This run uses the IHP SG13G2 PDK with a modified .lib file. The gates' delay, capacitance and power values were changed, so the results differ from those of the original IHP SG13G2. The other PDK files (.lef, .gds, wire RC) are unchanged.

===== config.mk =====
export PLATFORM = ihp-sg13g2
export DESIGN_NAME = mux_sel_arbiter_flat
export DESIGN_NICKNAME = d
export VERILOG_FILES = /design/src/rtl/mux_arb_pkg.sv /design/src/rtl/mux_sel_arbiter_if.sv /design/src/rtl/mux_sel_arbiter_rr_pick.sv /design/src/rtl/mux_sel_arbiter.sv /design/src/flat_wrapper.sv
export SDC_FILE = /design/constraint.sdc
export NUM_CORES = 1
export LEC_CHECK = 0
export BUFFER_PORTS_ARGS = -buffer_cell sg13g2_buf_4
export CELL_PAD_IN_SITES_DETAIL_PLACEMENT = 0
export CELL_PAD_IN_SITES_GLOBAL_PLACEMENT = 1
export CORE_MARGIN = 25
export CORE_UTILIZATION = 45
export DETAILED_ROUTE_END_ITERATION = 8
export LIB_FILES = /design/modified/sg13g2_stdcell_typ_1p20V_25C.lib
export PLACE_DENSITY_LB_ADDON = 0.1
export SLEW_MARGIN = 20
export SYNTH_ARGS = -nofsm -noshare
export SYNTH_HDL_FRONTEND = slang
export SYNTH_SLANG_ARGS = --single-unit

===== constraint.sdc =====
create_clock -name clk -period 3.6 [get_ports clk]
set_input_delay 0.72 -clock clk [delete_from_list [all_inputs] [get_ports clk]]
set_output_delay 0.72 -clock clk [all_outputs]
set_load 0.03 [all_outputs]

===== src/rtl/mux_arb_pkg.sv =====
// Shared types and constants for the mux select arbiter.
package mux_arb_pkg;

    localparam int unsigned SEL_W = 4;
    localparam logic [SEL_W-1:0] SEL_IDLE = 4'hF;

    typedef enum logic {
        IDLE  = 1'b0,
        GRANT = 1'b1
    } state_t;

    // Binary index of the set bit in a one-hot vector (up to 16 requesters).
    function automatic logic [SEL_W-1:0] onehot_to_idx(input logic [15:0] oh);
        logic [SEL_W-1:0] idx;
        idx = '0;
        for (int i = 0; i < 16; i++) begin
            if (oh[i]) idx = idx | SEL_W'(i);
        end
        return idx;
    endfunction

endpackage


===== src/rtl/mux_sel_arbiter_if.sv =====
// Request/grant bundle between requesters and the mux select arbiter.
interface mux_sel_arbiter_if
    import mux_arb_pkg::*;
#(
    parameter int unsigned N_REQ = 10
) ();

    logic [N_REQ-1:0] req;
    logic [N_REQ-1:0] grant;
    logic [SEL_W-1:0] sel;
    logic             valid;

    modport master (
        input  req,
        output grant,
        output sel,
        output valid
    );

    modport slave (
        output req,
        input  grant,
        input  sel,
        input  valid
    );

endinterface


===== src/rtl/mux_sel_arbiter_rr_pick.sv =====
// Combinational round-robin picker: first set candidate at or above ptr, wrapping.
module rr_pick
    import mux_arb_pkg::*;
#(
    parameter int unsigned N_REQ = 10
) (
    input  logic [N_REQ-1:0] cand,
    input  logic [SEL_W-1:0] ptr,
    output logic             any,
    output logic [SEL_W-1:0] idx
);

    localparam logic [SEL_W:0] N_EXT = (SEL_W+1)'(N_REQ);

    // Walk from the farthest offset down so the nearest hit wins.
    always_comb begin
        any = 1'b0;
        idx = '0;
        for (int i = N_REQ - 1; i >= 0; i--) begin
            logic [SEL_W:0]   pos;
            logic [SEL_W-1:0] k;
            pos = {1'b0, ptr} + (SEL_W+1)'(i);
            if (pos >= N_EXT) pos = pos - N_EXT;
            k = SEL_W'(pos);
            if (cand[k]) begin
                any = 1'b1;
                idx = k;
            end
        end
    end

endmodule


===== src/rtl/mux_sel_arbiter.sv =====
// Round-robin owner of the 10:1 mux select; drives one-hot grant and binary sel.
// Define MUX_ARB_TIMEOUT_EN to force handover after MAX_HOLD granted cycles.
module mux_sel_arbiter
    import mux_arb_pkg::*;
#(
    parameter int unsigned N_REQ    = 10,
    parameter int unsigned MAX_HOLD = 16
) (
    input  logic                clk,
    input  logic                rst,
    mux_sel_arbiter_if.master   bus
);

    if (N_REQ < 1 || N_REQ > 10) begin : g_n_req_chk
        $error("N_REQ must be within 1..10");
    end
    if (MAX_HOLD < 2) begin : g_max_hold_chk
        $error("MAX_HOLD must be at least 2");
    end

    state_t           state;
    logic [N_REQ-1:0] grant_r;
    logic [SEL_W-1:0] sel_r;
    logic             valid_r;
    logic [SEL_W-1:0] ptr;

    logic [N_REQ-1:0] req;
    logic [N_REQ-1:0] cand_c;
    logic             owner_hold_c;
    logic             timeout_c;
    logic             any_c;
    logic [SEL_W-1:0] idx_c;
    logic [SEL_W-1:0] next_ptr_c;
    logic             take_c;
    logic             drop_c;

`ifdef MUX_ARB_TIMEOUT_EN
    localparam int unsigned HOLD_W = (MAX_HOLD > 2) ? $clog2(MAX_HOLD) : 1;
    logic [HOLD_W-1:0] hold_cnt;
`endif

    assign req = bus.req;

    // The owner is excluded from candidacy while in GRANT.
    always_comb begin
        cand_c       = (state == GRANT) ? (req & ~grant_r) : req;
        owner_hold_c = |(req & grant_r);
`ifdef MUX_ARB_TIMEOUT_EN
        timeout_c    = (state == GRANT) && (hold_cnt == HOLD_W'(MAX_HOLD - 1));
`else
        timeout_c    = 1'b0;
`endif
        next_ptr_c   = (idx_c == SEL_W'(N_REQ - 1)) ? '0 : SEL_W'(idx_c + 1'b1);
        take_c       = 1'b0;
        drop_c       = 1'b0;
        unique case (state)
            IDLE:  take_c = any_c;
            GRANT: begin
                take_c = any_c && (!owner_hold_c || timeout_c);
                drop_c = !any_c && !owner_hold_c;
            end
            default: ;
        endcase
    end

    rr_pick #(
        .N_REQ (N_REQ)
    ) u_rr_pick (
        .cand (cand_c),
        .ptr  (ptr),
        .any  (any_c),
        .idx  (idx_c)
    );

    always_ff @(posedge clk) begin
        if (rst) begin
            state   <= IDLE;
            grant_r <= '0;
            sel_r   <= SEL_IDLE;
            valid_r <= 1'b0;
            ptr     <= '0;
`ifdef MUX_ARB_TIMEOUT_EN
            hold_cnt <= '0;
`endif
        end else if (take_c) begin
            state   <= GRANT;
            grant_r <= N_REQ'(1) << idx_c;
            sel_r   <= idx_c;
            valid_r <= 1'b1;
            ptr     <= next_ptr_c;
`ifdef MUX_ARB_TIMEOUT_EN
            hold_cnt <= '0;
`endif
        end else if (drop_c) begin
            state   <= IDLE;
            grant_r <= '0;
            sel_r   <= SEL_IDLE;
            valid_r <= 1'b0;
`ifdef MUX_ARB_TIMEOUT_EN
            hold_cnt <= '0;
`endif
        end else begin
`ifdef MUX_ARB_TIMEOUT_EN
            // Lone owner at the tenure limit keeps the grant with a fresh count.
            if (state == GRANT) begin
                hold_cnt <= timeout_c ? '0 : HOLD_W'(hold_cnt + 1'b1);
            end
`endif
        end
    end

    assign bus.grant = grant_r;
    assign bus.sel   = sel_r;
    assign bus.valid = valid_r;

endmodule

===== src/flat_wrapper.sv =====
// flat-port wrapper written by rule: the top's interface ports become plain ports
module mux_sel_arbiter_flat import mux_arb_pkg::*;
#(
    parameter int unsigned N_REQ    = 10,
    parameter int unsigned MAX_HOLD = 16
)
  (clk, rst, bus_req, bus_grant, bus_sel, bus_valid);
  mux_sel_arbiter_if #(.N_REQ(N_REQ)) bus_i ();
  input  logic clk;
  input  logic rst;
  input wire logic [$bits(bus_i.req)-1:0] bus_req;
  output wire logic [$bits(bus_i.grant)-1:0] bus_grant;
  output wire logic [$bits(bus_i.sel)-1:0] bus_sel;
  output wire logic [$bits(bus_i.valid)-1:0] bus_valid;
  assign bus_i.req = bus_req;
  assign bus_grant = bus_i.grant;
  assign bus_sel = bus_i.sel;
  assign bus_valid = bus_i.valid;
  mux_sel_arbiter #(.N_REQ(N_REQ), .MAX_HOLD(MAX_HOLD)) u_core (.clk(clk), .rst(rst), .bus(bus_i));
endmodule

===== ihp-sg13g2_excerpts/config.mk =====
# Some lines of ihp-sg13g2/config.mk
# A value set with ?= is a default, which the design's own settings replace.
export DONT_USE_CELLS += \
sg13g2_lgcp_1 \
sg13g2_sighold \
sg13g2_slgcp_1 \
sg13g2_dfrbp_2
export CORE_MARGIN ?= 17.5
export PLACE_DENSITY ?= 0.65
export MIN_ROUTING_LAYER    ?= Metal2
export MAX_ROUTING_LAYER    ?= Metal5

===== ihp-sg13g2_excerpts/tech.lef =====
# Some lines of ihp-sg13g2/lef/sg13g2_tech.lef
LAYER Metal1
  TYPE ROUTING ;
  DIRECTION HORIZONTAL ;
  PITCH 0.42 ;
  WIDTH 0.16 ;
END Metal1
LAYER Metal2
  TYPE ROUTING ;
  DIRECTION VERTICAL ;
  PITCH 0.48 ;
  WIDTH 0.20 ;
END Metal2
LAYER Metal3
  TYPE ROUTING ;
  DIRECTION HORIZONTAL ;
  PITCH 0.42 ;
  WIDTH 0.20 ;
END Metal3
LAYER Metal4
  TYPE ROUTING ;
  DIRECTION VERTICAL ;
  PITCH 0.48 ;
  WIDTH 0.20 ;
END Metal4
LAYER Metal5
  TYPE ROUTING ;
  DIRECTION HORIZONTAL ;
  PITCH 0.42 ;
  WIDTH 0.20 ;
END Metal5
# Some lines of ihp-sg13g2/lef/sg13g2_stdcell.lef
SITE CoreSite
  CLASS CORE ;
  SIZE 0.48 BY 3.78 ;
END CoreSite

===== ihp-sg13g2_excerpts/setRC.tcl =====
# Some lines of ihp-sg13g2/setRC.tcl
# Resistance in kohm and capacitance in pF, per um of wire. Final timing uses extracted values instead.
set_layer_rc -layer Metal2 -resistance 2.53519E-03 -capacitance 1.69121E-04
set_layer_rc -layer Metal3 -resistance 1.54329E-03 -capacitance 1.82832E-04
set_layer_rc -layer Metal4 -resistance 6.31424E-04 -capacitance 1.66454E-04
set_layer_rc -layer Metal5 -resistance 6.84051E-04 -capacitance 8.57431E-05
set_wire_rc -signal -resistance 2.07259E-03 -capacitance 1.73072E-04
set_wire_rc -clock -resistance 2.48603E-03 -capacitance 1.44812E-04

===== ihp-sg13g2_excerpts/modified/cells.lib =====
/* Modified .lib (not the original IHP SG13G2 values) */
/* Excerpt of the modified library that the flow read. Cells: for some kinds of gate, the type with
   the most instances after synthesis of run 1. It also covers part of the worst setup path after
   layout of run 1. Some of that path's arcs have their delay table, with only the index points near
   the path's slews and loads. Of an arc's conditions, only those that set its delay on the path are
   kept. The other tables are samples, cut to their first index points. Other cells, attributes and
   tables are omitted. */
/* /design/modified/sg13g2_stdcell_typ_1p20V_25C.lib (modified) */
library (sg13g2_stdcell_typ_1p20V_25C) {
  delay_model : table_lookup;
  capacitive_load_unit (1,pf);
  leakage_power_unit : "1pW";
  time_unit : "1ns";
  voltage_unit : "1V";
  nom_voltage : 1.2;
  power_lut_template (POWER_7x7ds1) {
    variable_1 : input_transition_time;
    variable_2 : total_output_net_capacitance;
  }
  lu_table_template (TIMING_DELAY_7x7ds1) {
    variable_1 : input_net_transition;
    variable_2 : total_output_net_capacitance;
  }
  power_lut_template (passive_POWER_7x1ds1) {
    variable_1 : input_transition_time;
  }
  cell (sg13g2_a21oi_1) {
    area : 9.072;
    cell_leakage_power : 93.8711;
    pin (Y) {
      direction : "output";
      function : "!((A1*A2)+B1)";
      max_capacitance : 0.3;
      internal_power () {
        related_pin : "B1";
        rise_power (POWER_7x7ds1) {
          index_1 ("0.0186, 0.0966");
          index_2 ("0.001, 0.0234, 0.039");
          values ( \
            "0.00134492, 0.00161325, 0.0015885", \
            "0.00130927, 0.00146401, 0.00149281" \
          );
        }
      }
    }
    pin (A1) {
      direction : "input";
      capacitance : 0.00325503;
      rise_capacitance : 0.00322479;
      fall_capacitance : 0.00328527;
    }
    pin (A2) {
      direction : "input";
      capacitance : 0.00329345;
      rise_capacitance : 0.00334349;
      fall_capacitance : 0.00324341;
    }
    pin (B1) {
      direction : "input";
      capacitance : 0.00310855;
      rise_capacitance : 0.0031847;
      fall_capacitance : 0.00303241;
    }
  }
  cell (sg13g2_a221oi_1) {
    area : 14.5152;
    pin (Y) {
      direction : "output";
      function : "!((A1*A2)+(B1*B2)+C1)";
      max_capacitance : 0.3;
      timing () {
        related_pin : "A2";
        timing_sense : negative_unate;
        timing_type : combinational;
        when : "(A1 * B1 * !B2 * !C1)";
        cell_rise (TIMING_DELAY_7x7ds1) {
          index_1 ("0.174, 0.3294, 0.6408");
          index_2 ("0.001, 0.0234");
          values ( \
            "0.157588, 0.347096", \
            "0.186211, 0.386451", \
            "0.224527, 0.452562" \
          );
        }
      }
    }
    pin (A1) {
      direction : "input";
      capacitance : 0.00320387;
      rise_capacitance : 0.00317655;
      fall_capacitance : 0.0032312;
    }
    pin (A2) {
      direction : "input";
      capacitance : 0.00324267;
      rise_capacitance : 0.00329482;
      fall_capacitance : 0.00319053;
    }
    pin (B1) {
      direction : "input";
      capacitance : 0.00315849;
      rise_capacitance : 0.00314951;
      fall_capacitance : 0.00316748;
    }
    pin (B2) {
      direction : "input";
      capacitance : 0.00326224;
      rise_capacitance : 0.00333207;
      fall_capacitance : 0.00319242;
    }
    pin (C1) {
      direction : "input";
      capacitance : 0.00308437;
      rise_capacitance : 0.00316804;
      fall_capacitance : 0.0030007;
    }
  }
  cell (sg13g2_and2_1) {
    area : 9.072;
    cell_leakage_power : 176.141;
    pin (X) {
      direction : "output";
      function : "(A*B)";
      max_capacitance : 0.3;
      timing () {
        related_pin : "A";
        timing_sense : positive_unate;
        timing_type : combinational;
        cell_rise (TIMING_DELAY_7x7ds1) {
          index_1 ("0.0186, 0.0966, 0.174");
          index_2 ("0.001, 0.0234");
          values ( \
            "0.0550269, 0.112118", \
            "0.0817444, 0.139643", \
            "0.0992771, 0.157862" \
          );
        }
      }
    }
    pin (A) {
      direction : "input";
      capacitance : 0.0029748;
      rise_capacitance : 0.00297691;
      fall_capacitance : 0.00297267;
    }
    pin (B) {
      direction : "input";
      capacitance : 0.00296726;
      rise_capacitance : 0.00302971;
      fall_capacitance : 0.00290481;
    }
  }
  cell (sg13g2_buf_1) {
    area : 7.2576;
    pin (X) {
      direction : "output";
      function : "A";
      max_capacitance : 0.3;
      timing () {
        related_pin : "A";
        timing_sense : positive_unate;
        timing_type : combinational;
        cell_rise (TIMING_DELAY_7x7ds1) {
          index_1 ("0.0186, 0.0966, 0.174, 0.3294, 0.6408, 1.263");
          index_2 ("0.001, 0.0234, 0.039, 0.0648");
          values ( \
            "0.0506949, 0.117621, 0.162069, 0.235435", \
            "0.0846338, 0.152213, 0.196733, 0.269984", \
            "0.105864, 0.174195, 0.21863, 0.292005", \
            "0.135566, 0.206758, 0.25111, 0.324153", \
            "0.175497, 0.253988, 0.297959, 0.37091", \
            "0.229256, 0.321475, 0.365367, 0.437735" \
          );
        }
      }
    }
    pin (A) {
      direction : "input";
      capacitance : 0.00235393;
      rise_capacitance : 0.00238444;
      fall_capacitance : 0.00232341;
    }
  }
  cell (sg13g2_buf_2) {
    area : 9.072;
    cell_leakage_power : 177.914;
    pin (X) {
      direction : "output";
      function : "A";
      max_capacitance : 0.6;
    }
    pin (A) {
      direction : "input";
      capacitance : 0.00272403;
      rise_capacitance : 0.00276952;
      fall_capacitance : 0.00267854;
    }
  }
  cell (sg13g2_dfrbpq_1) {
    area : 48.9888;
    cell_leakage_power : 403.308;
    pin (Q) {
      direction : "output";
      function : "IQ";
      max_capacitance : 0.3;
      timing () {
        related_pin : "CLK";
        timing_sense : non_unate;
        timing_type : rising_edge;
        cell_rise (TIMING_DELAY_7x7ds1) {
          index_1 ("0.0186, 0.0966, 0.174");
          index_2 ("0.039, 0.0648");
          values ( \
            "0.24898, 0.316537", \
            "0.284946, 0.352167", \
            "0.308951, 0.376162" \
          );
        }
      }
    }
    pin (CLK) {
      direction : "input";
      capacitance : 0.00301895;
      rise_capacitance : 0.00323659;
      fall_capacitance : 0.00276504;
      internal_power () {
        rise_power (passive_POWER_7x1ds1) {
          index_1 ("0.0186, 0.0966, 0.174");
          values ( \
            "0.00806416, 0.00778216, 0.00780144" \
          );
        }
      }
    }
    pin (D) {
      direction : "input";
      capacitance : 0.00154739;
      rise_capacitance : 0.00153639;
      fall_capacitance : 0.00155839;
    }
    pin (RESET_B) {
      direction : "input";
      capacitance : 0.00554446;
      rise_capacitance : 0.00555528;
      fall_capacitance : 0.00553543;
    }
    ff (IQ,IQN) {
      clear : "RESET_B'";
      clocked_on : "CLK";
      next_state : "D";
    }
  }
  cell (sg13g2_inv_1) {
    area : 5.4432;
    cell_leakage_power : 42.8422;
    pin (Y) {
      direction : "output";
      function : "!(A)";
      max_capacitance : 0.3;
      timing () {
        related_pin : "A";
        timing_sense : negative_unate;
        timing_type : combinational;
        cell_rise (TIMING_DELAY_7x7ds1) {
          index_1 ("0.0186, 0.0966");
          index_2 ("0.001, 0.0234, 0.039");
          values ( \
            "0.0236494, 0.0976314, 0.147358", \
            "0.0458084, 0.146486, 0.198193" \
          );
        }
      }
    }
    pin (A) {
      direction : "input";
      capacitance : 0.00378503;
      rise_capacitance : 0.00385334;
      fall_capacitance : 0.00371674;
    }
  }
  cell (sg13g2_mux2_1) {
    area : 18.144;
    cell_leakage_power : 251.266;
    pin (X) {
      direction : "output";
      function : "(!S*A0)+(S*A1)";
      max_capacitance : 0.3;
      timing () {
        related_pin : "A0";
        timing_sense : positive_unate;
        timing_type : combinational;
        cell_rise (TIMING_DELAY_7x7ds1) {
          index_1 ("0.0186, 0.0966, 0.174");
          index_2 ("0.001, 0.0234, 0.039");
          values ( \
            "0.0544337, 0.103091, 0.133675", \
            "0.0789026, 0.127789, 0.15844", \
            "0.0955535, 0.145055, 0.175805" \
          );
        }
      }
    }
    pin (A0) {
      direction : "input";
      capacitance : 0.00316983;
      rise_capacitance : 0.00321823;
      fall_capacitance : 0.00312141;
    }
    pin (A1) {
      direction : "input";
      capacitance : 0.00328846;
      rise_capacitance : 0.00333667;
      fall_capacitance : 0.00324024;
    }
    pin (S) {
      direction : "input";
      capacitance : 0.00575735;
      rise_capacitance : 0.00581011;
      fall_capacitance : 0.00570459;
    }
  }
  cell (sg13g2_nand2_1) {
    area : 7.2576;
    cell_leakage_power : 71.4961;
    pin (Y) {
      direction : "output";
      function : "!(A*B)";
      max_capacitance : 0.3;
    }
    pin (A) {
      direction : "input";
      capacitance : 0.00346312;
      rise_capacitance : 0.00351317;
      fall_capacitance : 0.00341306;
    }
    pin (B) {
      direction : "input";
      capacitance : 0.00357374;
      rise_capacitance : 0.00371524;
      fall_capacitance : 0.00343224;
    }
  }
  cell (sg13g2_nand3_1) {
    area : 9.072;
    pin (Y) {
      direction : "output";
      function : "!(A*B*C)";
      max_capacitance : 0.3;
      timing () {
        related_pin : "B";
        timing_sense : negative_unate;
        timing_type : combinational;
        cell_rise (TIMING_DELAY_7x7ds1) {
          index_1 ("0.0186, 0.0966, 0.174");
          index_2 ("0.001, 0.0234");
          values ( \
            "0.0339678, 0.10706", \
            "0.065604, 0.156886", \
            "0.0829498, 0.197116" \
          );
        }
      }
    }
    pin (A) {
      direction : "input";
      capacitance : 0.00345572;
      rise_capacitance : 0.00349889;
      fall_capacitance : 0.00341256;
    }
    pin (B) {
      direction : "input";
      capacitance : 0.00361139;
      rise_capacitance : 0.00373789;
      fall_capacitance : 0.00348488;
    }
    pin (C) {
      direction : "input";
      capacitance : 0.003575;
      rise_capacitance : 0.0037203;
      fall_capacitance : 0.00342971;
    }
  }
  cell (sg13g2_nor2_1) {
    area : 7.2576;
    cell_leakage_power : 106.142;
    pin (Y) {
      direction : "output";
      function : "!(A+B)";
      max_capacitance : 0.3;
    }
    pin (A) {
      direction : "input";
      capacitance : 0.00428736;
      rise_capacitance : 0.00424717;
      fall_capacitance : 0.00432754;
    }
    pin (B) {
      direction : "input";
      capacitance : 0.00411587;
      rise_capacitance : 0.00421981;
      fall_capacitance : 0.00401193;
    }
  }
  cell (sg13g2_nor2b_2) {
    area : 12.7008;
    pin (Y) {
      direction : "output";
      function : "!(A+!B_N)";
      max_capacitance : 0.6;
      timing () {
        related_pin : "A";
        timing_sense : negative_unate;
        timing_type : combinational;
        cell_fall (TIMING_DELAY_7x7ds1) {
          index_1 ("0.0966, 0.174");
          index_2 ("0.001, 0.0468, 0.078");
          values ( \
            "0.0361519, 0.112619, 0.148512", \
            "0.0454676, 0.144583, 0.186528" \
          );
        }
      }
    }
    pin (A) {
      direction : "input";
      capacitance : 0.00799703;
      rise_capacitance : 0.00821745;
      fall_capacitance : 0.00777662;
    }
    pin (B_N) {
      direction : "input";
      capacitance : 0.00377946;
      rise_capacitance : 0.00384228;
      fall_capacitance : 0.00371665;
    }
  }
  cell (sg13g2_o21ai_1) {
    area : 9.072;
    cell_leakage_power : 153.234;
    pin (Y) {
      direction : "output";
      function : "!((A1+A2)*B1)";
      max_capacitance : 0.3;
      timing () {
        related_pin : "B1";
        timing_sense : negative_unate;
        timing_type : combinational;
        when : "(!A1 * A2)";
        cell_fall (TIMING_DELAY_7x7ds1) {
          index_1 ("0.0186, 0.0966, 0.174");
          index_2 ("0.001, 0.0234");
          values ( \
            "0.0195408, 0.0802694", \
            "0.032844, 0.105539", \
            "0.0399082, 0.127141" \
          );
        }
      }
      internal_power () {
        related_pin : "B1";
        rise_power (POWER_7x7ds1) {
          index_1 ("0.0186, 0.0966, 0.174");
          index_2 ("0.001, 0.0234, 0.039");
          values ( \
            "0.00134639, 0.00175468, 0.00174862", \
            "0.00122446, 0.00156704, 0.00159802", \
            "0.00134234, 0.00145203, 0.00156044" \
          );
        }
      }
    }
    pin (A1) {
      direction : "input";
      capacitance : 0.00377614;
      rise_capacitance : 0.00387988;
      fall_capacitance : 0.00367239;
    }
    pin (A2) {
      direction : "input";
      capacitance : 0.00374147;
      rise_capacitance : 0.00395084;
      fall_capacitance : 0.0035321;
    }
    pin (B1) {
      direction : "input";
      capacitance : 0.00359479;
      rise_capacitance : 0.00369557;
      fall_capacitance : 0.003494;
    }
  }
  cell (sg13g2_or3_1) {
    area : 12.7008;
    cell_leakage_power : 126.8;
    pin (X) {
      direction : "output";
      function : "(A+B+C)";
      max_capacitance : 0.3;
      timing () {
        related_pin : "A";
        timing_sense : positive_unate;
        timing_type : combinational;
        cell_rise (TIMING_DELAY_7x7ds1) {
          index_1 ("0.0186, 0.0966, 0.174");
          index_2 ("0.001, 0.0234");
          values ( \
            "0.050354, 0.103114", \
            "0.0822448, 0.135312", \
            "0.103926, 0.157845" \
          );
        }
      }
    }
    pin (A) {
      direction : "input";
      capacitance : 0.0038654;
      rise_capacitance : 0.00388117;
      fall_capacitance : 0.00384965;
    }
    pin (B) {
      direction : "input";
      capacitance : 0.00376617;
      rise_capacitance : 0.00382093;
      fall_capacitance : 0.00371141;
    }
    pin (C) {
      direction : "input";
      capacitance : 0.00358059;
      rise_capacitance : 0.00372409;
      fall_capacitance : 0.0034371;
    }
  }
  cell (sg13g2_tiehi) {
    area : 7.2576;
    cell_leakage_power : 49.9368;
    pin (L_HI) {
      direction : "output";
      function : "1";
    }
  }
  cell (sg13g2_xor2_1) {
    area : 14.5152;
    cell_leakage_power : 109.042;
    pin (X) {
      direction : "output";
      function : "(A^B)";
      max_capacitance : 0.3;
      timing () {
        related_pin : "A";
        timing_sense : non_unate;
        timing_type : combinational;
        cell_rise (TIMING_DELAY_7x7ds1) {
          index_1 ("0.0186, 0.0966, 0.174");
          index_2 ("0.001, 0.0234, 0.039");
          values ( \
            "0.0575517, 0.186854, 0.275412", \
            "0.0855928, 0.219292, 0.308138", \
            "0.102753, 0.246597, 0.336188" \
          );
        }
      }
    }
    pin (A) {
      direction : "input";
      capacitance : 0.00654961;
      rise_capacitance : 0.00662756;
      fall_capacitance : 0.00647164;
    }
    pin (B) {
      direction : "input";
      capacitance : 0.0058546;
      rise_capacitance : 0.00594712;
      fall_capacitance : 0.00576207;
    }
  }
}

# results with the modified .lib
; ---- Yosys cells after proc, flatten, opt, wreduce, memory -nomap -nowiden
; Cells that the tools add are included.
[classes]
addsub = 20
n_lt_le_gt_ge = 20
eq_ne = 1
shifts = 1
mux = 60
n_bitwise = 4
n_reduce_logical = 6
[op_table]
columns = operator, n
row1 = 4-bit 2-to-1 mux, 23
row2 = 4-bit by 5-bit less-than comparator with 1-bit output (second input constant), 10
row3 = 5-bit by 4-bit greater-or-equal comparator with 1-bit output (second input constant), 9
row4 = 1-bit binary-select mux with 4-bit select, 10
row5 = 4-bit subtractor (second input constant), 10
row6 = 10-bit 2-to-1 mux, 3
row7 = 1-bit 2-to-1 mux, 23
row8 = 4-bit by 3-bit adder with 5-bit output (second input constant), 4
row9 = 10-bit AND, 2
row10 = 4-bit by 2-bit adder with 5-bit output (second input constant), 2
row11 = 4-bit by 4-bit adder with 5-bit output (second input constant), 2
row12 = 10-bit inverter, 1
row13 = 10-bit OR reduction, 1
row14 = 1-bit by 4-bit left shift with 10-bit output (first input constant), 1
row15 = 4-bit by 1-bit adder with 5-bit output (second input constant), 1
row16 = 4-bit by 1-bit adder with 4-bit output (second input constant), 1
row17 = 4-bit equality test (second input constant), 1
row18 = 4-bit greater-or-equal comparator (second input constant), 1
row19 = 1-bit logical AND, 2
row20 = 1-bit zero test, 2
row21 = 1-bit case mux with 2 select lines, 1
row22 = 2-bit nonzero test, 1
row23 = 1-bit inverter, 1
[word_totals]
regBits = 19
input_bits = 12
output_inout_bits = 15

; ---- Longest topological paths before layout
; Gate-level depths: netlist of run 1.
[logic_depth]
depth_word = 20
ltp_mapped = 15
ltp_nobuf = 11

; ---- Cells and area by module
; Synthesis of run 1 repeated with hierarchy kept, for this count alone.
[hier_totals]
hier_cells = 452
area_unflattened_um2 = 5204.6
[by_module_without_submodules]
columns = module, n_inst, cells_each, area_per_inst_um2, seq_area_each_um2
row1 = rr_pick, 1, 334, 3421.4, 0.0
row2 = mux_sel_arbiter, 1, 118, 1783.2, 930.8

; ---- Worst setup path before layout of run 1
; No wires, ideal clock.
[synth_path]
path_type = input to register
from = in bus_req[9]
to = reg u_core.grant_r[4] (netlist: u_core.bus.grant[4])
setup_time_ns = 0.119
arrival_time_ns = 2.273
path_slack_ns = 1.208
stages = 13
path_cell_list = buf_1 and2_1 a22oi_1 buf_1 nor2_1 nor3_1 o21ai_1 nor4_1 nand4_1 a21oi_2 buf_8 nand2_1 a21oi_1
[synth_between]
elab_chain_cells = 18
elab_cells_between_ends = 53
cone_classes = shift (1) / mux (44) / bitwise (2) / reduce/logical (6)
[synth_lines]
columns = element, line_no
row1 = start: declaration, flat_wrapper.sv:11  ; input wire logic [$bits(bus_i.req)-1:0] bus_req;
row2 = 10-bit AND, mux_sel_arbiter.sv:46  ; cand_c = (state == GRANT) ? (req & ~grant_r) : req;
row3 = 10-bit 2-to-1 mux, mux_sel_arbiter.sv:46
row4 = 1-bit binary-select mux with 4-bit select, mux_sel_arbiter_rr_pick.sv:25  ; if (cand[k]) begin
row5 = 1-bit 2-to-1 mux (not written as such), mux_sel_arbiter_rr_pick.sv:25
row6 = 1-bit 2-to-1 mux (10 in a row), mux_sel_arbiter_rr_pick.sv:25
row7 = 1-bit zero test, mux_sel_arbiter.sv:60  ; drop_c = !any_c && !owner_hold_c;
row8 = 1-bit logical AND, mux_sel_arbiter.sv:60
row9 = 1-bit 2-to-1 mux, mux_sel_arbiter.sv:56  ; unique case (state)
row10 = 2-bit nonzero test (no source line), n/a
row11 = end signal: assignment, mux_sel_arbiter.sv:87  ; grant_r <= N_REQ'(1) << idx_c;
row12 = end: declaration, mux_sel_arbiter.sv:22  ; logic [N_REQ-1:0] grant_r;
; Parallel ways exist; a longest one is shown, timed or not. The select of a mux whose other input is x is not followed.
; A chain may end at the register's enable or synchronous reset.

; ---- Worst setup path in the final report of run 1
[layout_path]
from = reg u_core.ptr[3]
to = reg u_core.grant_r[0] (netlist: u_core.bus.grant[0])
[layout_between]
elab_chain_cells = 19
elab_cells_between_ends = 87
cone_classes = add/sub (19) / order compare (10) / shift (1) / mux (53) / reduce/logical (4)
[layout_lines]
columns = element, line_no
row1 = start: declaration, mux_sel_arbiter.sv:25  ; logic [SEL_W-1:0] ptr;
row2 = start signal: assignment, mux_sel_arbiter.sv:90  ; ptr <= next_ptr_c;
row3 = 4-bit by 4-bit adder with 5-bit output, mux_sel_arbiter_rr_pick.sv:22  ; pos = {1'b0, ptr} + (SEL_W+1)'(i);
row4 = 4-bit subtractor / 5-bit by 4-bit greater-or-equal comparator with 1-bit output (equally long branches), mux_sel_arbiter_rr_pick.sv:23  ; if (pos >= N_EXT) pos = pos - N_EXT;
row5 = 4-bit 2-to-1 mux, mux_sel_arbiter_rr_pick.sv:23
row6 = 1-bit binary-select mux with 4-bit select, mux_sel_arbiter_rr_pick.sv:25
row7 = 1-bit 2-to-1 mux (not written as such), mux_sel_arbiter_rr_pick.sv:25
row8 = 1-bit 2-to-1 mux (10 in a row), mux_sel_arbiter_rr_pick.sv:25
row9 = 1-bit zero test, mux_sel_arbiter.sv:60
row10 = 1-bit logical AND, mux_sel_arbiter.sv:60
row11 = 1-bit 2-to-1 mux, mux_sel_arbiter.sv:56
row12 = 2-bit nonzero test (no source line), n/a
; Parallel ways exist; a longest one is shown, timed or not. The select of a mux whose other input is x is not followed.

; ---- Use of the excerpt's cells after synthesis of run 1
[synth_cells_by_type]
columns = lib_cell, n, total_area_um2
row1 = nand2_1, 59, 428.2
row2 = o21ai_1, 56, 508.0
row3 = a21oi_1, 51, 462.7
row4 = nor2_1, 39, 283.0
row5 = and2_1, 28, 254.0
row6 = nand3_1, 27, 244.9
row7 = a221oi_1, 25, 362.9
row8 = buf_2, 20, 181.4
row9 = dfrbpq_1, 19, 930.8
row10 = buf_1, 13, 94.3
row11 = or3_1, 11, 139.7
row12 = mux2_1, 9, 163.3
row13 = inv_1, 8, 43.5
row14 = nor2b_2, 3, 38.1
row15 = xor2_1, 2, 29.0
row16 = tiehi, 1, 7.3
row17 = types not in the excerpt (19), 151, 1741.0
row18 = total, 522, 5912.3

; ---- Cell delays on the worst setup path of the routed design of run 1
; With extracted wires. A load is pins plus wire; the timer also models wire resistance, so a delay can differ from the table's value at that load.
[layout_path_start]
path_type = register to register
launch_clk_at_ns = 0.1906
[layout_arcs]
columns = lib_cell, arc, edge_in_out, wire_delay_in_ns, input_transition_ns, output_load_pF, arc_delay_ns
row1 = dfrbpq_1, CLK to Q, rise to rise, 0.0000, 0.0407, 0.0582, 0.3082
row2 = buf_2, A to X, rise to rise, 0.0006, 0.2258, 0.0346, 0.1873
row3 = buf_1, A to X, rise to rise, 0.0003, 0.0853, 0.0395, 0.1926
row4 = nor2b_2, A to Y, rise to fall, 0.0009, 0.1693, 0.0076, 0.0590
row5 = nand3_1, B to Y, fall to rise, 0.0001, 0.0407, 0.0111, 0.0783
row6 = nand4_1, C to Y, rise to fall, 0.0002, 0.0991, 0.0367, 0.4512
row7 = a221oi_1, A2 to Y, fall to rise, 0.0010, 0.4827, 0.0166, 0.3540
row8 = nand4_1, A to Y, rise to fall, 0.0002, 0.2716, 0.0118, 0.2585
row9 = a221oi_1, C1 to Y, fall to rise, 0.0001, 0.2195, 0.0099, 0.1805
row10 = o21ai_1, B1 to Y, rise to fall, 0.0001, 0.1734, 0.0051, 0.0556
row11 = a221oi_1, A1 to Y, fall to rise, 0.0000, 0.0420, 0.0383, 0.4160
row12 = buf_1, A to X, rise to rise, 0.0006, 0.4878, 0.0229, 0.2291
row13 = nand4_1, B to Y, rise to fall, 0.0002, 0.1069, 0.0046, 0.1486
row14 = a21oi_1, A1 to Y, fall to rise, 0.0000, 0.1304, 0.0028, 0.0840
[layout_capture]
arrival_time_ns = 3.1980
required_ns = 3.6765
path_slack_ns = 0.4785

# results with the modified .lib
==> results.tsv, run 1 <==
metric	value	unit
status	finished, final reports clean	
rsz0062_at_grt	false	
initial_core_util	47.4	%
placementRows	29	
path_class	reg2reg	
clock_skew	0.00415	ns
routed_wl	18.1	mm
drv_fanout	0	
antenna_found_initial	0	
p_switching	1.29	mW
num_vias	4430	
core	12500	sq um
wl_metal2	8.12	mm
postRouteAntennaNets	0	
max_freq	0.320	GHz
peakVddDrop	5.88	mV
hp-class	reg2reg	
hold_buffers	0	
fill_cells	793	
cts_setup_buffers	0	
end_kind	register	
maxSlewViolCount	0	
period_share	86.7	%
antenna_cells	0	
finalHoldViolCount	0	
gp_congestion	0.573	
power_frac_comb	80.2	%
yosysSeqAreaShare	15.7	%
synth_seq_cells	19	
seqCellArea	931	sq um
yosysWarnings	1	
grt_pass1_vias	4119	
grt_max_degree	9	
synth_area_per_cell	11.3	sq um
syn2layout_area_growth	8.84	%
postSynthCellCount	522	
drc_errors	0	
max-slew-margin-rel	80.5	%
cts.sinks	19	
post_cts_resized	0	
drive_gt1_share	7.94	%
layout.nets	592	
wl_metal3	8.00	mm
p_per_area	315	nW/um^2
drtIter0Drc	479	
io_pins	27	
dieArea	27100	sq um
drv_cap	0	
wl_per_cell	31.2	um
period_needed	3.12	ns
startpoint_type	register	
setup_tns	0	ns
clk_latency	0.19	ns
hpwl	15.0	mm
internal_power	0.739	mW
overflow	0	
drt_pass1_iterations	5	
grt_usage	9.20	%
die_w	165	um
worst_pin_slew	0.488	ns
port_buffers	26	
p_seq_share	15.9	%
clock_path_buffers	2	
p_leak	352	nW
hold_slack	0.302	ns
cts_made_buffers	5	
avgViaCountPerCell	7.65	
multi_input_comb_area	4500	sq um
synth_ff_type	dfrbpq_1	
cts_tree	done	
root_buffer	buf_4	
cp_data_arrival_time	3.20	ns
die_height	165	um
nWellTaps	0	
grt_pass1_wl	28.0	mm
syn_area	5910	sq um
power.share.clock	3.9	%
worstPathRequired	3.68	ns
dr_wl_metal4	1.94	mm
crit_fanout	8	
ctsHtreeMaxLevel	2	
synth_cell_types	35	
clk_pin_slew	0.04	ns
setup_viol	0	
switching_share	63.6	%
area by class of cell:
type / instances / share of cell area (%)
timing repair buffer: 75 / 11.6
sequential: 19 / 14.5
clock buffer: 6 / 1.27
inverter: 8 / 0.677
tie: 19 / 2.14
multi-input combinational: 452 / 69.9
cells in the mapped netlist, drive strengths merged (4+ instances only):
cell type	count	area, sq um
or2	7	63.5
a22oi	23	250
a21oi	53	492
nor3	20	189
a221oi	25	363
and4	4	58.1
nand2b	12	109
nand4	19	207
nand2	64	483
inv	8	43.5
nand3	27	245
dfrbpq	19	931
mux2	9	163
and2	28	254
a21o	19	241
nor2	39	283
buf	42	434
nor2b	21	201
o21ai	56	508
or3	11	140
and3	6	76.2
per-layer routing:
metal	part of all wire [%]	global-route usage (%)	up-vias
Metal5	0.072	0	-
Metal1	-	-	2025
Metal3	44	14.3	307
Metal4	11	0.696	2
Metal2	45	22.9	2096
power by group through the flow:
stage	registers (mW)	clock network, mW	logic (mW)
6_report	0.323	0.0787	1.63
5_1_grt	0.329	0.0925	1.78
4_1_cts	0.322	0.0818	1.57
3_5_place_dp	0.325	0	1.56
3_3_place_gp	0.324	0	1.58
2_1_floorplan	0.336	0	1.13
registers in the layout (all words and copies together), names as in the netlist:
register and count:
u_core.ptr 4, u_core.bus.grant 10, u_core.bus.valid 1, u_core.bus.sel 4
worst max-delay path: stages, from the launching register on:
cell and delay, ns:
dfrbpq_1 0.31, buf_2 0.19, buf_1 0.19, nor2b_2 0.06
nand3_1 0.08, nand4_1 0.45, a221oi_1 0.35, nand4_1 0.26
a221oi_1 0.18, o21ai_1 0.06, a221oi_1 0.42, buf_1 0.23
nand4_1 0.15, a21oi_1 0.08
logic make-up after synthesis:
logic type | Yosys count | share of synthesized area (%)
AO/OA/AOI/OAI | 176 | 31.3
buffers and inverters | 50 | 8.07
multiplexers | 11 | 4.05
XOR/XNOR | 3 | 0.737
AND/OR/NAND/NOR | 262 | 39.9
flip-flops | 19 | 15.7
other | 1 | 0.123
path summary, 6_finish.rpt:
kind	start	to	slack (ns)	cells past startpoint
setup / recovery	u_core.ptr[3]	u_core.bus.grant[0]	0.48	13
hold / removal	u_core.bus.sel[1]	u_core.bus.sel[1]	0.30	2
setup reg to reg	u_core.ptr[3]	u_core.bus.grant[0]	0.48	13
hold reg to reg	u_core.bus.sel[1]	u_core.bus.sel[1]	0.30	2
layout by cell type (no fill, tap or decap), drive strengths merged, types with 9 or more instances in the layout:
cell	Yosys	routed
nand2b	12	12
buf	42	81
dfrbpq	19	19
nor3	20	20
nor2b	21	21
and2	28	28
nor2	39	39
nand4	19	19
a221oi	25	25
a21oi	53	53
nand3	27	27
a22oi	23	23
a21o	19	19
mux2	9	9
or3	11	11
nand2	64	64
tiehi	1	19
o21ai	56	56
per-stage QoR:
step	cell area, sq um	util, %	power [mW]	worst slack [ns]	cells
after floorplan	6040	-	1.46	1.21	540
after global placement	6350	51.0	1.90	0.579	573
after detailed placement	6350	51.0	1.89	0.524	573
after CTS	6440	51.6	1.98	0.598	579
after global routing	6440	51.6	2.20	0.303	579
final	6440	51.6	2.03	0.478	579
Power figures use the tool's default switching activity.
==> run 2, diff against run 1 <==
--- a/config.mk
+++ b/config.mk
@@ -5,12 +5,14 @@
 export SDC_FILE = /design/constraint.sdc
 export NUM_CORES = 1
 export LEC_CHECK = 0
-export BUFFER_PORTS_ARGS = -buffer_cell sg13g2_buf_4
+export ABC_AREA = 1
 export CELL_PAD_IN_SITES_DETAIL_PLACEMENT = 0
 export CELL_PAD_IN_SITES_GLOBAL_PLACEMENT = 1
 export CORE_MARGIN = 25
 export CORE_UTILIZATION = 45
 export DETAILED_ROUTE_END_ITERATION = 8
+export DONT_BUFFER_PORTS = 1
+export GPL_ROUTABILITY_DRIVEN = 0
 export LIB_FILES = /design/modified/sg13g2_stdcell_typ_1p20V_25C.lib
 export PLACE_DENSITY_LB_ADDON = 0.1
 export SLEW_MARGIN = 20
# results with the modified .lib
==> run 2 against run 1 <==
Effect of this change:
- die area shrank 20%
- highest routed layer is now Metal4
- synthesized area shrank 28%
- non-clock buffer count shrank 63
- largest cell class unchanged
- synthesized cell count shrank 22%
==> results.tsv, run 2 <==
metric	value	unit	change
hpwl	8.91	mm	-40%
period_needed	2.95	ns	-0.171 ns
layout_common_cells	o21ai_1 (81), inv_1 (58), nor2_1 (54), nand2_1 (52), a21oi_1 (46)		
syn_area	4230	sq um	-28%
post_cts_resized	0		unchanged
finalHoldViolCount	0		unchanged
port_buffers	0		-100%
crit_buf_inv	4		+1
clock_skew	0.00426	ns	+0.000111 ns
antenna_found_initial	0		unchanged
yosysSeqAreaShare	22.0	%	+6.3 points
cts_tree	done		
grt_usage	6.81	%	-2.4 points
grt_max_degree	12		+3
die_w	147	um	-11%
clk_pin_slew	0.04	ns	about the same
ctsHtreeMaxLevel	2		unchanged
synth_ff_type	dfrbpq_1		
max-slew-margin-rel	89.2	%	+8.7 points
routed_wl	10.4	mm	-42%
worst_pin_slew	0.271	ns	-0.217 ns
core	9120	sq um	-27%
io_pins	27		unchanged
r2r_slack	0.65	ns	+0.17 ns
path_class	reg2reg		
postRouteAntennaNets	0		unchanged
grt_pass1_vias	2688		-35%
r2r_start	u_core.bus.valid		
cp_data_arrival_time	3.04	ns	-0.16 ns
end_kind	register		
drt_pass1_iterations	4		-1
dr_wl_metal4	623	um	-68%
syn2layout_area_growth	3.73	%	
reg2reg_to	u_core.bus.grant[1]		
largest_register_ffs	10		unchanged
clock_path_buffers	2		unchanged
hold_buffers	0		unchanged
grt_pass1_wl	16.8	mm	-40%
critical-path-top-delay-family	simple AND/OR/NAND/NOR gates		
synth_cell_types	32		-8.6%
slowest_stage	dfrbpq_1		
setup_tns	0	ns	unchanged
worst_path_largest_cell_delay	0.34	ns	-0.11 ns
startpoint_type	register		
nWellTaps	0		unchanged
synth_seq_cells	19		unchanged
reg2regPathDepth	19		+6
avgViaCountPerCell	6.11		-20%
drv_cap	0		unchanged
layout_commonest_cell	o21ai_1		
placementRows	25		-14%
antenna_cells	0		unchanged
worstPathRequired	3.68	ns	about the same
hold_start	u_core.ptr[0]		
period_share	82.0	%	-4.7 points
max_freq	0.339	GHz	+5.8%
initial_core_util	46.4	%	-1.0 points
status	finished, final reports clean		
hp-class	reg2reg		
post-synth-top-count-cell	o21ai_1		
yosysWarnings	1		unchanged
die_height	147	um	-11%
min_path_cells	2		unchanged
cts.sinks	19		unchanged
clk_latency	0.19	ns	about the same
synth_area_per_cell	10.4	sq um	-8.0%
path_cells	inv_1, o21ai_1, nor2_1, a21oi_1, nand2b_1, a21oi_1, o21ai_1, nor2b_1, nand2_1, nor2_1, nand2_1, nor4_2, nor2_2, nor2_2, buf_1, inv_1, nor2_1, o21ai_1, inv_1		
dieArea	21600	sq um	-20%
yosys-top-cells-area	dfrbpq_1 (22%), o21ai_1 (17%), a21oi_1 (9.9%)		
wl_metal3	4.47	mm	-44%
ys_top_cells_by_count	o21ai_1 (81), inv_1 (58), nor2_1 (54), nand2_1 (52), a21oi_1 (46)		
drive_gt1_share	9.01	%	+1.1 points
crit_fanout	8		unchanged
wl_per_cell	24.0	um	-23%
overflow	0		unchanged
num_vias	2647		-40%
drtIter0Drc	216		-55%
maxSlewViolCount	0		unchanged
setup_viol	0		unchanged
cts_setup_buffers	0		unchanged
postSynthCellCount	406		-22%
layout.nets	446		-25%
rsz0062_at_grt	false		
drc_errors	0		unchanged
yosysTopAreaCellShare	22.0	%	+6.3 points
cts_made_buffers	5		unchanged
synth_top_area_cell	dfrbpq_1		
drv_fanout	0		unchanged
wl_metal2	5.30	mm	-35%
hold_end	u_core.ptr[0]		
root_buffer	buf_4		
## run 2: area by class of cell
type,instances,area (sq um)
inverters,70,421
flip-flops and latches,19,931
fillers,634,4730
multi-input cells,307,2730
clock buffers,6,81.6
tie cells,19,138
repair buffers,12,87.1
## run 2: cell families (layout without fill, tap and decap cells)
group	Yosys count	count (layout)	share of synthesized area, %
flops	19	19	22.0
other cells	1	19	0.172
compound gates	144	144	32.3
xor+xnor	3	3	1.03
simple gates	160	160	31.2
buf+inv	79	88	13.3
## run 2: stage by stage
step	instance area, sq um	setup WS, ns	hold WS, ns	cells	util, %
2_1_floorplan	4360	1.25	0.345	424	-
3_3_place_gp	4310	0.641	0.378	427	47.2
3_5_place_dp	4310	0.621	0.395	427	47.2
4_1_cts	4390	0.685	0.414	433	48.1
5_1_grt	4390	0.398	0.441	433	48.1
6_report	4390	0.649	0.410	433	48.1
## run 2: routing by layer
layer / vias up / part of all wire [%] / GRT usage, %
Metal4: 0 / 6.0 / 0.618
Metal2: 1171 / 51 / 17.2
Metal5: - / 0 / 0
Metal3: 92 / 43 / 10.3
Metal1: 1384 / - / -
## run 2: worst max-delay path by stage
stage,start,endpoint,slack (ns),depth (start not counted)
floorplan,bus_req[4],u_core.bus.grant[4],1.25,17
global placement,bus_req[4],u_core.bus.sel[3],0.64,17
detailed placement,bus_req[4],u_core.bus.grant[1],0.62,18
CTS,u_core.bus.valid,u_core.bus.grant[1],0.68,19
global route,u_core.bus.valid,u_core.bus.sel[3],0.40,18
finish,u_core.bus.valid,u_core.bus.grant[1],0.65,19
## run 2: worst min-delay path: stages (launching register included)
cell and delay [ns]:
dfrbpq_1 0.25, nand2_1 0.08, a21oi_1 0.06
Power of run 2 is left out: the tool's default activity adds up to more than one toggle a clock period on the data nets, which glitch-free logic cannot reach.
